$ cat config.mk
export PLATFORM = ihp-sg13g2
export DESIGN_NAME = dac_spi_sequencer
export DESIGN_NICKNAME = d
export VERILOG_FILES = /design/src/rtl/dac_spi_sequencer.sv
export SDC_FILE = /design/constraint.sdc
export NUM_CORES = 1
export LEC_CHECK = 0
export ABC_AREA = 1
export BUFFER_PORTS_ARGS = -buffer_cell sg13g2_buf_1
export CAP_MARGIN = 15
export CORE_MARGIN = 17
export CORE_UTILIZATION = 40
export CTS_CLUSTER_SIZE = 8
export DETAILED_ROUTE_END_ITERATION = 7
export GPL_TIMING_DRIVEN = 0
export PLACE_DENSITY = 0.64
export SETUP_SLACK_MARGIN = 0.5
export SLEW_MARGIN = 25
export SYNTH_ARGS = -nofsm -noshare
export SYNTH_HDL_FRONTEND = slang
export SYNTH_SLANG_ARGS = --single-unit
$ cat constraint.sdc
create_clock -name clk -period 2.1 [get_ports clk]
set_input_delay 0.21 -clock clk [delete_from_list [all_inputs] [get_ports clk]]
set_output_delay 0.21 -clock clk [all_outputs]
set_load 0.05 [all_outputs]
$ cat src/rtl/dac_spi_sequencer.sv
// Dual-channel DAC update sequencer: on a sample tick, sends an A frame and a B frame over SPI (mode 0), then pulses LDAC.
// Optional macro DAC_SHDN_EN: disabled channels are sent as shutdown frames instead of being skipped.
module dac_spi_sequencer #(
  parameter int CLK_DIV = 4,
  parameter int CS_GAP  = 2,
  parameter int LDAC_W  = 2,
  parameter int GAIN_1X = 1
) (
  input  logic        clk,
  input  logic        rst,
  input  logic        clk_sampling,
  input  logic        enableA,
  input  logic        enableB,
  input  logic [11:0] dacA_word,
  input  logic [11:0] dacB_word,
  output logic        spi_sclk,
  output logic        spi_mosi,
  output logic        spi_cs_n,
  output logic        ldac_n,
  output logic        busy,
  output logic        done,
  output logic        overrun,
  output logic [2:0]  dbg_state
);

  typedef enum logic [2:0] {S_IDLE, S_FRAME, S_GAP, S_LDAC, S_DONE} state_t;

  localparam logic L_GAIN = GAIN_1X[0];

  state_t      r_state;
  logic [15:0] r_cnt;
  logic [3:0]  r_bit;
  logic [14:0] r_shift;
  logic [15:0] r_frame_b;
  logic        r_pend_b;
  logic        r_sclk, r_mosi, r_cs_n, r_ldac_n, r_busy, r_done, r_overrun;

  logic        w_start;
  logic        w_pend;
  logic [15:0] w_first;
  logic [15:0] w_second;

  // A disabled channel's frame carries SHDN_n=0 and a zero code.
  function automatic logic [15:0] make_frame(input logic is_b, input logic en,
                                             input logic [11:0] code);
    return {is_b, 1'b0, L_GAIN, en, (en ? code : 12'h000)};
  endfunction

`ifdef DAC_SHDN_EN
  assign w_start  = clk_sampling;
  assign w_pend   = 1'b1;
  assign w_first  = make_frame(1'b0, enableA, dacA_word);
  assign w_second = make_frame(1'b1, enableB, dacB_word);
`else
  assign w_start  = clk_sampling & (enableA | enableB);
  assign w_pend   = enableA & enableB;
  assign w_first  = enableA ? make_frame(1'b0, 1'b1, dacA_word)
                            : make_frame(1'b1, 1'b1, dacB_word);
  assign w_second = make_frame(1'b1, 1'b1, dacB_word);
`endif

  always_ff @(posedge clk or posedge rst) begin
    if (rst) begin
      r_state   <= S_IDLE;
      r_cnt     <= '0;
      r_bit     <= '0;
      r_shift   <= '0;
      r_frame_b <= '0;
      r_pend_b  <= 1'b0;
      r_sclk    <= 1'b0;
      r_mosi    <= 1'b0;
      r_cs_n    <= 1'b1;
      r_ldac_n  <= 1'b1;
      r_busy    <= 1'b0;
      r_done    <= 1'b0;
      r_overrun <= 1'b0;
    end else begin
      r_done <= 1'b0;
      // Any tick while busy (DONE cycle included) is dropped and flagged.
      if (clk_sampling && r_busy) r_overrun <= 1'b1;
      case (r_state)
        S_IDLE: begin
          if (w_start) begin
            r_state   <= S_FRAME;
            r_cs_n    <= 1'b0;
            r_busy    <= 1'b1;
            r_sclk    <= 1'b0;
            r_mosi    <= w_first[15];
            r_shift   <= w_first[14:0];
            r_frame_b <= w_second;
            r_pend_b  <= w_pend;
            r_cnt     <= '0;
            r_bit     <= '0;
          end
        end
        S_FRAME: begin
          if (r_cnt == 16'(CLK_DIV - 1)) begin
            r_cnt <= '0;
            if (!r_sclk) begin
              r_sclk <= 1'b1;
            end else begin
              r_sclk <= 1'b0;
              if (r_bit == 4'd15) begin
                r_cs_n  <= 1'b1;
                r_mosi  <= 1'b0;
                r_state <= S_GAP;
              end else begin
                r_bit   <= r_bit + 4'd1;
                r_mosi  <= r_shift[14];
                r_shift <= {r_shift[13:0], 1'b0};
              end
            end
          end else begin
            r_cnt <= r_cnt + 16'd1;
          end
        end
        S_GAP: begin
          if (r_cnt == 16'(CS_GAP - 1)) begin
            r_cnt <= '0;
            if (r_pend_b) begin
              r_state  <= S_FRAME;
              r_pend_b <= 1'b0;
              r_cs_n   <= 1'b0;
              r_mosi   <= r_frame_b[15];
              r_shift  <= r_frame_b[14:0];
              r_bit    <= '0;
            end else begin
              r_state  <= S_LDAC;
              r_ldac_n <= 1'b0;
            end
          end else begin
            r_cnt <= r_cnt + 16'd1;
          end
        end
        S_LDAC: begin
          if (r_cnt == 16'(LDAC_W - 1)) begin
            r_cnt    <= '0;
            r_ldac_n <= 1'b1;
            r_done   <= 1'b1;
            r_state  <= S_DONE;
          end else begin
            r_cnt <= r_cnt + 16'd1;
          end
        end
        S_DONE: begin
          r_busy  <= 1'b0;
          r_state <= S_IDLE;
        end
        default: r_state <= S_IDLE;
      endcase
    end
  end

  assign spi_sclk  = r_sclk;
  assign spi_mosi  = r_mosi;
  assign spi_cs_n  = r_cs_n;
  assign ldac_n    = r_ldac_n;
  assign busy      = r_busy;
  assign done      = r_done;
  assign overrun   = r_overrun;
  assign dbg_state = r_state;

endmodule
== Yosys cells after proc, flatten, opt, wreduce, memory -nomap -nowiden ==
Index checks and enable logic that the tools add are counted.
Operators by class
  add/sub/neg operators: 2
  equal/unequal tests: 16
  mux-type cells: 55
  bitwise logic cells: 3
  reductions and logical operators: 19
Operator list (number)
  2-to-1 mux 15 bit: 6
  2-to-1 mux 16 bit: 4
  one-hot mux 16 bit (3 select lines): 1
  one-hot mux 15 bit (3 select lines): 1
  2-to-1 mux 4 bit: 6
  2-to-1 mux 1 bit: 22
  2-to-1 mux 3 bit: 6
  != test 2 bit, second input constant: 9
  adder 16 x 1 -> 16 bit, second input constant: 1
  == test 16 x 1 -> 1 bit, second input constant: 1
  == test 16 x 2 -> 1 bit, second input constant: 1
  AND reduction 7 bit: 2
  one-hot mux 3 bit (4 select lines): 1
  one-hot mux 4 bit (3 select lines): 1
  AND reduction 6 bit: 2
  one-hot mux 1 bit (2 select lines): 4
  nonzero test 2 bit: 4
  == test 3 x 2 -> 1 bit, second input constant: 2
  one-hot mux 1 bit (3 select lines): 2
  AND reduction 2 bit: 3
  AND reduction 3 bit: 2
  nonzero test 3 bit: 2
  adder 4 x 1 -> 4 bit, second input constant: 1
  == test 4 bit, second input constant: 1
  other kinds (9): 10
Word-level totals
  bits in registers: 59
  output and inout port bits: 10
  word-level logic and storage cells: 108

== Depth between registers and ports, before layout ==
Gate-level depths: netlist of run 1.
  depth after elaboration: 5
  mapped depth: 12

== Worst setup path before layout of run 1 ==
OpenSTA, ideal clock, no wires.
  path type: reg-to-reg
  from: register r_state[2] (netlist: dbg_state[2])
  to: register r_cnt[10]
  library setup time: 121 ps
  data arrival time: 1182 ps
  setup slack: 796 ps
  stages on the path, launching flop included: 11
  path buffers: 0
  clock period less this slack: 1304 ps
  cells stage by stage: dfrbpq_1 nor2_2 nand2_1 nor2_1 nor2_2 nand2_2 nor2_2 nand3_1 nor2b_2 nor2_1 nor2_1
Between the ends
  cells in the longest elaborated chain, start to end: 4
RTL lines
  start: declaration: RTL line 30  | state_t r_state;
  start signal: assignment: RTL line 64  | r_state <= S_IDLE;
  start signal: assignment: RTL line 84  | r_state <= S_FRAME;
  start signal: assignment: RTL line 106  | r_state <= S_GAP;
  == test 3 x 2 -> 1 bit: RTL line 81  | case (r_state)
  OR reduction 2 bit (no source line)
  nonzero test 3 bit (no source line)
  AND reduction 2 bit (no source line)
  end signal: assignment: RTL line 114  | r_cnt <= r_cnt + 16'd1;
  end signal: assignment: RTL line 132  | r_cnt <= r_cnt + 16'd1;
  end signal: assignment: RTL line 142  | r_cnt <= r_cnt + 16'd1;
  end: declaration: RTL line 31  | logic [15:0] r_cnt;
Parallel ways exist; a longest one is shown, timed or not.
A chain may end at the register's enable or synchronous reset.

== Worst setup path in the final report of run 1 ==
  from: register r_state[2] (netlist: dbg_state[2])
  to: register r_state[1] (netlist: dbg_state[1])
Between the ends
  cells in the longest elaborated chain, start to end: 3
RTL lines (RTL line)
  == test 3 x 2 -> 1 bit (tied with other cells): 81
  != test 2 bit (no source line)
  AND reduction 6 bit (no source line)
Parallel ways exist; a longest one is shown, timed or not.

==> results.cfg, run 1 <==
[cts]
cts.clk_slew.worst_paths_ns = 0.03
clk_latency_ns = 0.33
cts_sinks = 59
cts-root-buf = buf_4
cts_buffers = 17
cts_tree = done
clock_path_buffers = 2
h-tree-depth = 4

[global_routing]
grt_pass1_vias = 2855
grt_max_degree = 17
antenna_found_initial = 0
grt_pass1_wl_um = 17500
track_usage = 0.0662
overflow = 0

[status]
violations = max-fanout violations
status = finished with violations

[detailed_routing]
drt_iter0_markers = 159
wl_um = 10800
routedWlPerCell_um = 22.8
drc = 0
vias_per_cell = 5.80
wl_metal2_um = 5740
ant_nets = 0
dr_wl_metal3_um = 4950
vias = 2751
route.metal4.wl_um = 121
firstDrtPassIters = 4

[layout]
nFillCells = 810
drive_gt1_frac = 0.122
nets = 500
regArea_mm2 = 0.00289
layout.cells.non_filler = 474
multi_input_area_mm2 = 0.00237
diodes = 0
area_growth_pct = 18.0

[logic_synthesis]
ys_seq_area_frac = 0.511
ys.warnings.count = 1
yosysUniqueCellTypes = 27
synth_compound_area_frac = 0.111
yosys.area_share.simple = 0.276
synth_nets = 404
synth.avg_cell_area_um2 = 15.1
netlist_area_mm2 = 0.00566
synth_xor_area_frac = 0.00257
synth_comb_area_leader = simple AND/OR/NAND/NOR gates
netlist_instances = 375
ys_seq_elements = 59
synthMuxAreaShare = 0.0289

[die]
die_y_um = 153
core_area_mm2 = 0.0134
rows = 30
die_w_um = 153
ioPinCount = 39
die-area_mm2 = 0.0234
initial_core_util = 0.421
nWellTaps = 0

[critical_path]
cp.arrival_ns = 1.73
required_ns = 2.31
crit_type = flop to flop
cp-end-kind = flop
critPathMaxFanout = 8
startpoint_type = flop

[power]
p_leak_nw = 453
power_mw = 4.28
peakVddDrop_uv = 12700
power_density_mw_per_mm2 = 641

[timing]
tightest_slew_ns = 0.256
finalCriticalPeriod_ns = 1.52
finalHoldViolCount = 0
holdWs_ns = 0.0759
rsz0062_at_grt = true
drv_fanout = 1
fmax_ghz = 0.658
finalCritPeriodShare = 0.724
report.final.slew_viol_count = 0
relSlewSlack = 0.898
fin_tns_setup_ns = 0
clock_skew_ns = 0.00358
setup-violations-final = 0

[hold_path]
min_path_type = input pin to flop

[placed_design]
dp.cells = 439
place_congestion = 0.501
hpwl_um = 8150
io_buffer_count = 38

[run]
maxCapViolCount = 0
==> critical path, stage by stage (launching register included) <==
cell and delay (ns):
dfrbpq_2 0.23, nor2_2 0.07, inv_1 0.07, nor2_2 0.04, buf_4 0.10, nand2_1 0.06
nand2_1 0.08, nor2b_2 0.09, buf_1 0.09, buf_1 0.07, buf_1 0.06, buf_1 0.07
buf_1 0.07, buf_1 0.07, buf_1 0.06, buf_1 0.06, nand2_1 0.04, a21oi_1 0.07
==> layout make-up <==
type	count	share of cell area
plain buffers	12	0.0234
clock buffers	17	0.0587
clock inverters	5	0.00408
inverters	43	0.0364
multi-input cells	261	0.355
flip-flops and latches	59	0.434
repair buffers	77	0.0889
==> synth_stat cells, drive strengths merged <==
cell,n,share of area
inv,43,0.043
nand2,79,0.10
nand3,34,0.055
buf,12,0.028
nor4,3,0.0058
a22oi,11,0.021
nand3b,1,0.0022
nor3,8,0.014
xnor2,1,0.0026
nand4,3,0.0058
a21o,2,0.0045
mux2,9,0.029
nor2b,6,0.012
nor2,41,0.060
dfrbpq,59,0.51
o21ai,37,0.059
a21oi,15,0.026
nand2b,11,0.018
==> per-layer routing <==
metal   part of all wire  track usage
Metal4             0.011            0
Metal2              0.53        0.161
Metal3              0.46        0.110
Metal5                 0            0
==> placed cells by master, fill, tap and decap left out, drive strengths merged <==
master,netlist,final
mux2,9,9
nor2b,6,6
a21oi,15,15
a21o,2,2
a22oi,11,11
buf,12,106
dfrbpq,59,59
nand3,34,34
nand2,79,79
nor2,41,41
nand4,3,3
o21ai,37,37
nand3b,1,1
nor3,8,8
xnor2,1,1
inv,43,48
nor4,3,3
nand2b,11,11
==> registers in the layout, summed over array words and instances, names as in the netlist <==
signal     count
spi_mosi       1
spi_cs_n       1
r_shift       15
r_frame_b     13
overrun        1
spi_sclk       1
dbg_state      3
ldac_n         1
done           1
r_bit          4
busy           1
r_cnt         16
r_pend_b       1
==> worst paths after layout <==
path                       cells past startpoint                     start                       end  slack (ns)
min reg2reg                                    1       overrun$_DFFE_PP0P_       overrun$_DFFE_PP0P_        0.28
max reg2reg                                   17  dbg_state[2]$_DFFE_PP0P_  dbg_state[1]$_DFFE_PP0P_        0.58
min in group asynchronous                      4                       rst    r_shift[8]$_DFFE_PP0P_        0.43
max in group asynchronous                      5                       rst  r_frame_b[7]$_DFFE_PP0P_        1.36
max                                           17  dbg_state[2]$_DFFE_PP0P_  dbg_state[1]$_DFFE_PP0P_        0.58
min                                            2              dacB_word[5]  r_frame_b[5]$_DFFE_PP0P_        0.08
==> per-stage QoR <==
step           worst slack [ns]  cell area (µm²)  utilization
2_1_floorplan             0.647             5660            -
3_3_place_gp              0.154             5930        0.441
3_5_place_dp              0.185             6120        0.455
4_1_cts                   0.514             6550        0.487
5_1_grt                   0.437             6680        0.496
6_report                  0.579             6680        0.496
==> logic make-up after synthesis <==
| logic type | after synthesis |
|---|---|
| AND/OR/NAND/NOR | 186 |
| AO/OA/AOI/OAI | 65 |
| flip-flops | 59 |
| buffers and inverters | 55 |
| multiplexers | 9 |
| XOR/XNOR | 1 |
==> timing repair <==
| action | 4_1_cts | 5_1_grt |
|---|---|---|
| pin swaps | 0 | 0 |
| hold buffers | 0 | 0 |
| endpoints found under the setup margin | 18 | 17 |
| resized for setup | 5 | 7 |
| setup buffers | 0 | 13 |
==> report_power, final <==
part	internal, mW	switching (mW)	total (mW)
sequential	2.10	0.168	2.27
combinational	0.459	0.642	1.10
clock	0.580	0.329	0.909
No activity file was read; power rests on OpenSTA's default activity.
==> run 2, diff against run 1 <==
ABC_AREA = 0   (was 1)
clock period = 1.4 ns   (was 2.1 ns; I/O delays follow)
==> run 2 against run 1 <==
Net effect:
- sequential power is essentially flat
- the run ends with max-fanout violations, negative setup slack unresolved
- critical endpoint is now r_shift[9]$_DFFE_PP0P_
- register-to-register slack got worse by 0.67 ns
- non-clock buffer count up 36
==> results.cfg, run 2 <==
[power]
power_mw = 3.91
netSwitchingPower_mw = 0.632
power_density_mw_per_mm2 = 508
switching_share = 0.162
peakVddDrop_uv = 8630
seqPwrFrac = 0.578
p_leak_nw = 423
p_comb_frac = 0.044
power.internal_mw = 3.28
clkPwrFrac = 0.379

[critical_path]
critPathMaxStageDelay_ns = 0.23
cp-end-kind = flop
crit_chain = nor4_2, and4_2, buf_8, buf_16, nand3_1, a221oi_1, buf_4, buf_16, buf_16, mux2_1
critPathSlowestCell = and4_2
critPathMaxFanout = 8
crit_top_cell = buf_16
required_ns = 1.62
crit_type = flop to flop
cp.arrival_ns = 1.71
startpoint_type = flop

[die]
die_w_um = 153
initial_core_util = 0.420
core_area_mm2 = 0.0134
rows = 30
nWellTaps = 0
die_y_um = 153
ioPinCount = 39
die-area_mm2 = 0.0233

[cts]
cts_sinks = 59
clock_path_buffers = 2
cts_tree = done
cts-root-buf = buf_4
clk_latency_ns = 0.33
h-tree-depth = 4
cts_buffers = 17
cts.clk_slew.worst_paths_ns = 0.03

[detailed_routing]
firstDrtPassIters = 4
drc = 0
drt_iter0_markers = 150
vias_per_cell = 6.02
wl_um = 11800
ant_nets = 0
routedWlPerCell_um = 26.1
vias = 2707

[global_routing]
overflow = 0
antenna_found_initial = 0
grt_max_degree = 17
grt_pass1_wl_um = 18300
track_usage = 0.0697
grt_pass1_vias = 2827

[timing]
finalHoldViolCount = 0
fmax_ghz = 0.669
relSlewSlack = 0.897
holdWs_ns = 0.0197
drv_fanout = 1
report.final.slew_viol_count = 0
finalCritPeriodShare = 1.07
fin_tns_setup_ns = -1.39
setup-violations-final = 22
rsz0062_at_grt = true
finalCriticalPeriod_ns = 1.50
finalWorstSetupSlack_ns = -0.0951
tightest_slew_ns = 0.257
clock_skew_ns = 0.00790

[logic_synthesis]
ys_seq_elements = 59
ys.flop_type = dfrbpq_1
yosysUniqueCellTypes = 35
synth.avg_cell_area_um2 = 18.1
ys.warnings.count = 1
netlist_instances = 311
synth_nets = 340
ys_seq_area_frac = 0.515
ys_top_cells_by_area = dfrbpq_1 (51%), mux2_1 (8.7%), o21ai_1 (4.2%)
synth.top_cells.by_count = dfrbpq_1 (59), mux2_1 (27), o21ai_1 (26)
synth_top_area_share = 0.515
yosysTopAreaCell = dfrbpq_1
netlist_area_mm2 = 0.00562
synth.most_common_cell = dfrbpq_1

[layout]
top_register = r_cnt
area_growth_pct = 37.0
final_cell_mix = buf_1 (76), dfrbpq_1 (44), buf_8 (36), mux2_1 (27), o21ai_1 (26)
largest_reg_flops = 16
finalCoreUtilization = 0.575
reg.largest.list = r_cnt (16), r_shift (15), r_frame_b (13)
final_common_cell = buf_1
nets = 466
diodes = 0
drive_gt1_frac = 0.253

[placed_design]
hpwl_um = 8110
place_congestion = 0.492
io_buffer_count = 37
dpl_worst_slack_ns = -0.504

[status]
status = finished with violations
violations = max-fanout violations, negative setup slack

[run]
maxCapViolCount = 0

[hold_path]
min_path_type = input pin to flop
==> run 2: cell count changes in the layout (fill, tap and decap cells not counted), sizes merged, moves of 8 or more <==
cell,change
o21ai,-11
dlygate4sd3,+11
nor2b,+8
nand2,-65
inv,-29
nand2b,-8
nand3,-19
mux2,+20
nor2,-18
buf,+35
==> run 2: per-layer routing <==
metal,routed length [µm],GRT usage,up-vias
Metal1,-,-,1420
Metal2,6580,0.181,1232
Metal3,4830,0.107,55
Metal4,354,0.000391,0
Metal5,0,0,-
==> run 2: repair_timing <==
item | in CTS | in global routing
setup endpoints to repair | 68 | 63
setup buffers | 24 | 11
endpoints found under the hold margin | 7 | 4
pin swaps | 18 | 18
hold buffers | 7 | 4
gates resized for setup | 58 | 29
==> run 2: power by group through the flow <==
stage                     logic (mW)  clock network (mW)  registers [mW]
final                          0.170                1.48            2.26
after global routing           0.188                1.59            2.26
after CTS                      0.150                1.50            2.26
after detailed placement       0.125                   0            2.28
after global placement         0.113                   0            2.28
after floorplan               0.0763                   0            2.27
==> run 2: metrics by stage <==
stage | area (µm²) | cells
6_report | 7700 | 450
5_1_grt | 7700 | 450
4_1_cts | 7380 | 435
3_5_place_dp | 6230 | 372
2_1_floorplan | 5780 | 311
3_3_place_gp | 6050 | 348
==> run 2: cell type report <==
class                           count  area [µm²]
Fill cell                         697        5690
Sequential cell                    59        2920
Multi-Input combinational cell    220        2550
Timing Repair Buffer              107        1320
Clock buffer                       27         464
Buffer                             18         334
Inverter                           14        79.8
Clock inverter                      5        27.2
==> run 2: kinds of logic after synthesis <==
kind of cell    Yosys count  synth area share
simple gates            111             0.190
compound gates           69             0.123
flops                    59             0.515
buf+inv                  32            0.0501
mux                      29            0.0943
xor+xnor                 11            0.0284
==> run 2: final timing paths <==
check	cells after the start	start	slack, ns	end
worst max-delay path	10	r_cnt[12]$_DFFE_PP0P_	-0.1	r_shift[9]$_DFFE_PP0P_
worst min-delay path	2	clk_sampling	0.02	overrun$_DFFE_PP0P_
worst max register to register	10	r_cnt[12]$_DFFE_PP0P_	-0.1	r_shift[9]$_DFFE_PP0P_
worst min register to register	1	overrun$_DFFE_PP0P_	0.28	overrun$_DFFE_PP0P_
max in group asynchronous	6	rst	0.57	r_cnt[2]$_DFFE_PP0P_
min in group asynchronous	4	rst	0.34	spi_cs_n$_DFFE_PP1P_
==> run 2: critical path: cells and delay by family, from the launching register on <==
kind | cells | cell delay [ns]
buf+inv | 5 | 0.45
compound gates | 1 | 0.15
flops | 1 | 0.20
simple gates | 3 | 0.44
mux | 1 | 0.15
==> run 3, diff against run 2 <==
==> constraint.sdc (replaced) <==
create_clock -name clk -period 1.4 [get_ports clk]
set_input_delay 0.28 -clock clk [delete_from_list [all_inputs] [get_ports clk]]
set_output_delay 0.28 -clock clk [all_outputs]
set_load 0.05 [all_outputs]
==> run 3 against run 2 <==
Net effect:
- the flow still finishes with violations (max-fanout violations, negative setup slack)
- sequential cell count did not move
- critical path depth down 2
- global-route usage shrank 0.076 points
- first-iteration DRC count increased by 55%
- clock power fell by 3%
- hold slack gained 0.12 ns
- clock skew decreased by 0.0037 ns
- cell count up 2.2%
- largest power group unchanged
- register-to-register slack is essentially flat
- core utilization up 1.7 points
- non-clock buffer count up 12
- maximum frequency is 0.70% higher
==> results.cfg, run 3 (synthesis gave the netlist of run 2 again) <==
[status]
status = finished with violations
violations = max-fanout violations, negative setup slack

[layout]
largest_reg_flops = 16
nets = 478
layout.cells.non_filler = 460
final_common_cell = buf_1
drive_gt1_frac = 0.296
area_growth_pct = 41.2
diodes = 0
top_register = r_cnt
reg.largest.list = r_cnt (16), r_shift (15), r_frame_b (13)
final_cell_mix = buf_1 (92), buf_8 (42), dfrbpq_1 (36), mux2_1 (27), o21ai_1 (26)

[power]
peakVddDrop_uv = 8720
p_leak_nw = 418
power_mw = 3.87
power_density_mw_per_mm2 = 487

[timing]
setup-violations-final = 23
holdWs_ns = 0.143
tightest_slew_ns = 0.261
fmax_ghz = 0.674
clock_skew_ns = 0.00423
finalCriticalPeriod_ns = 1.48
finalCritPeriodShare = 1.06
drv_fanout = 1
finalHoldViolCount = 0
report.final.slew_viol_count = 0
rsz0062_at_grt = true
finalWorstSetupSlack_ns = -0.0847
relSlewSlack = 0.896

[die]
initial_core_util = 0.420
rows = 30
nWellTaps = 0
ioPinCount = 39
die_w_um = 153
die-area_mm2 = 0.0233
die_y_um = 153
core_area_mm2 = 0.0134

[critical_path]
startpoint_type = flop
critPathBufInv = 3
crit_type = flop to flop
cp.arrival_ns = 1.70
cp-end-kind = flop
critPathMaxFanout = 6
r2r-start = r_cnt[14]$_DFFE_PP0P_
required_ns = 1.61
r2r-end = r_shift[12]$_DFFE_PP0P_
startpoint = r_cnt[14]$_DFFE_PP0P_
crit_top_cell = buf_4
critical-path-top-delay-family = simple AND/OR/NAND/NOR gates
crit_chain = nor4_2, and4_2, buf_1, nand2_2, a221oi_1, buf_4, buf_4, mux2_2
critPathSlowestCell = and4_2
path_depth = 8
critPathMaxStageDelay_ns = 0.23
crit_end = r_shift[12]$_DFFE_PP0P_
worstRegToRegCells = 8
rrSetupSlack_ns = -0.08

[run]
maxCapViolCount = 0

[placed_design]
place_congestion = 0.500
io_buffer_count = 37
dp.cells = 372
hpwl_um = 7900

[global_routing]
antenna_found_initial = 0
grt_pass1_wl_um = 18300
overflow = 0
track_usage = 0.0689
grt_pass1_vias = 2888
grt_max_degree = 17

[detailed_routing]
vias = 2734
wl_um = 11500
firstDrtPassIters = 4
drc = 0
drt_iter0_markers = 233
routedWlPerCell_um = 25.1
vias_per_cell = 5.94
ant_nets = 0

[cts]
cts_sinks = 59
h-tree-depth = 4
clock_path_buffers = 2
cts_tree = done
cts.clk_slew.worst_paths_ns = 0.03
cts_buffers = 17
cts-root-buf = buf_4
clk_latency_ns = 0.33

[hold_path]
min_path_type = input pin to flop
[run 3: worst min path at each step]
stage                                          end  cells after the start                 start
final                     r_frame_b[8]$_DFFE_PP0P_                      2          dacB_word[8]
after detailed placement       overrun$_DFFE_PP0P_                      1   overrun$_DFFE_PP0P_
after CTS                 r_frame_b[8]$_DFFE_PP0P_                      2          dacB_word[8]
after global placement         overrun$_DFFE_PP0P_                      1   overrun$_DFFE_PP0P_
after floorplan               r_bit[2]$_DFFE_PP0P_                      2  r_bit[2]$_DFFE_PP0P_
after global routing      r_frame_b[4]$_DFFE_PP0P_                      2          dacB_word[4]
[run 3: repair_timing]
item	4_1_cts	5_1_grt
endpoints found under the setup margin	67	66
hold endpoints to repair	0	0
hold buffers	0	0
setup buffers	31	27
pin swaps	15	17
gates resized for setup	101	21
[run 3: worst register-to-register path, stage by stage, from the launching register on]
cell      delay [ns]
dfrbpq_2        0.19
nor4_2          0.14
and4_2          0.23
buf_1           0.09
nand2_2         0.08
a221oi_1        0.19
buf_4           0.15
buf_4           0.12
mux2_2          0.18
[run 3: metrics by stage]
stage / area, µm² / util / setup TNS (ns) / worst slack (ns)
floorplan: 5840 / - / 0 / 0.103
global placement: 6110 / 0.456 / -0.642 / -0.0758
detailed placement: 6280 / 0.469 / -8.13 / -0.521
CTS: 7620 / 0.569 / -1.65 / -0.110
global route: 7930 / 0.592 / -3.31 / -0.163
finish: 7930 / 0.592 / -1.51 / -0.0847
[run 3: area by class of cell]
type                    instances  area [µm²]
multi-input cells             220        2580
clock buffers                  25         450
inverters                      14        87.1
fillers                       669        5460
clock inverters                 5        27.2
repair buffers                119        1500
plain buffers                  18         361
flip-flops and latches         59        2930
[run 3: report_power, final]
group / internal [mW] / switching, mW
clock network: 0.934 / 0.508
registers: 2.24 / 0.0229
logic: 0.0790 / 0.0831
total: 3.25 / 0.614
[run 3: per-layer routing]
layer	wire length, µm	global-route usage	vias to the layer above
Metal1	-	-	1445
Metal2	5970	0.167	1240
Metal3	5310	0.115	49
Metal4	244	0	0
Metal5	0	0	-
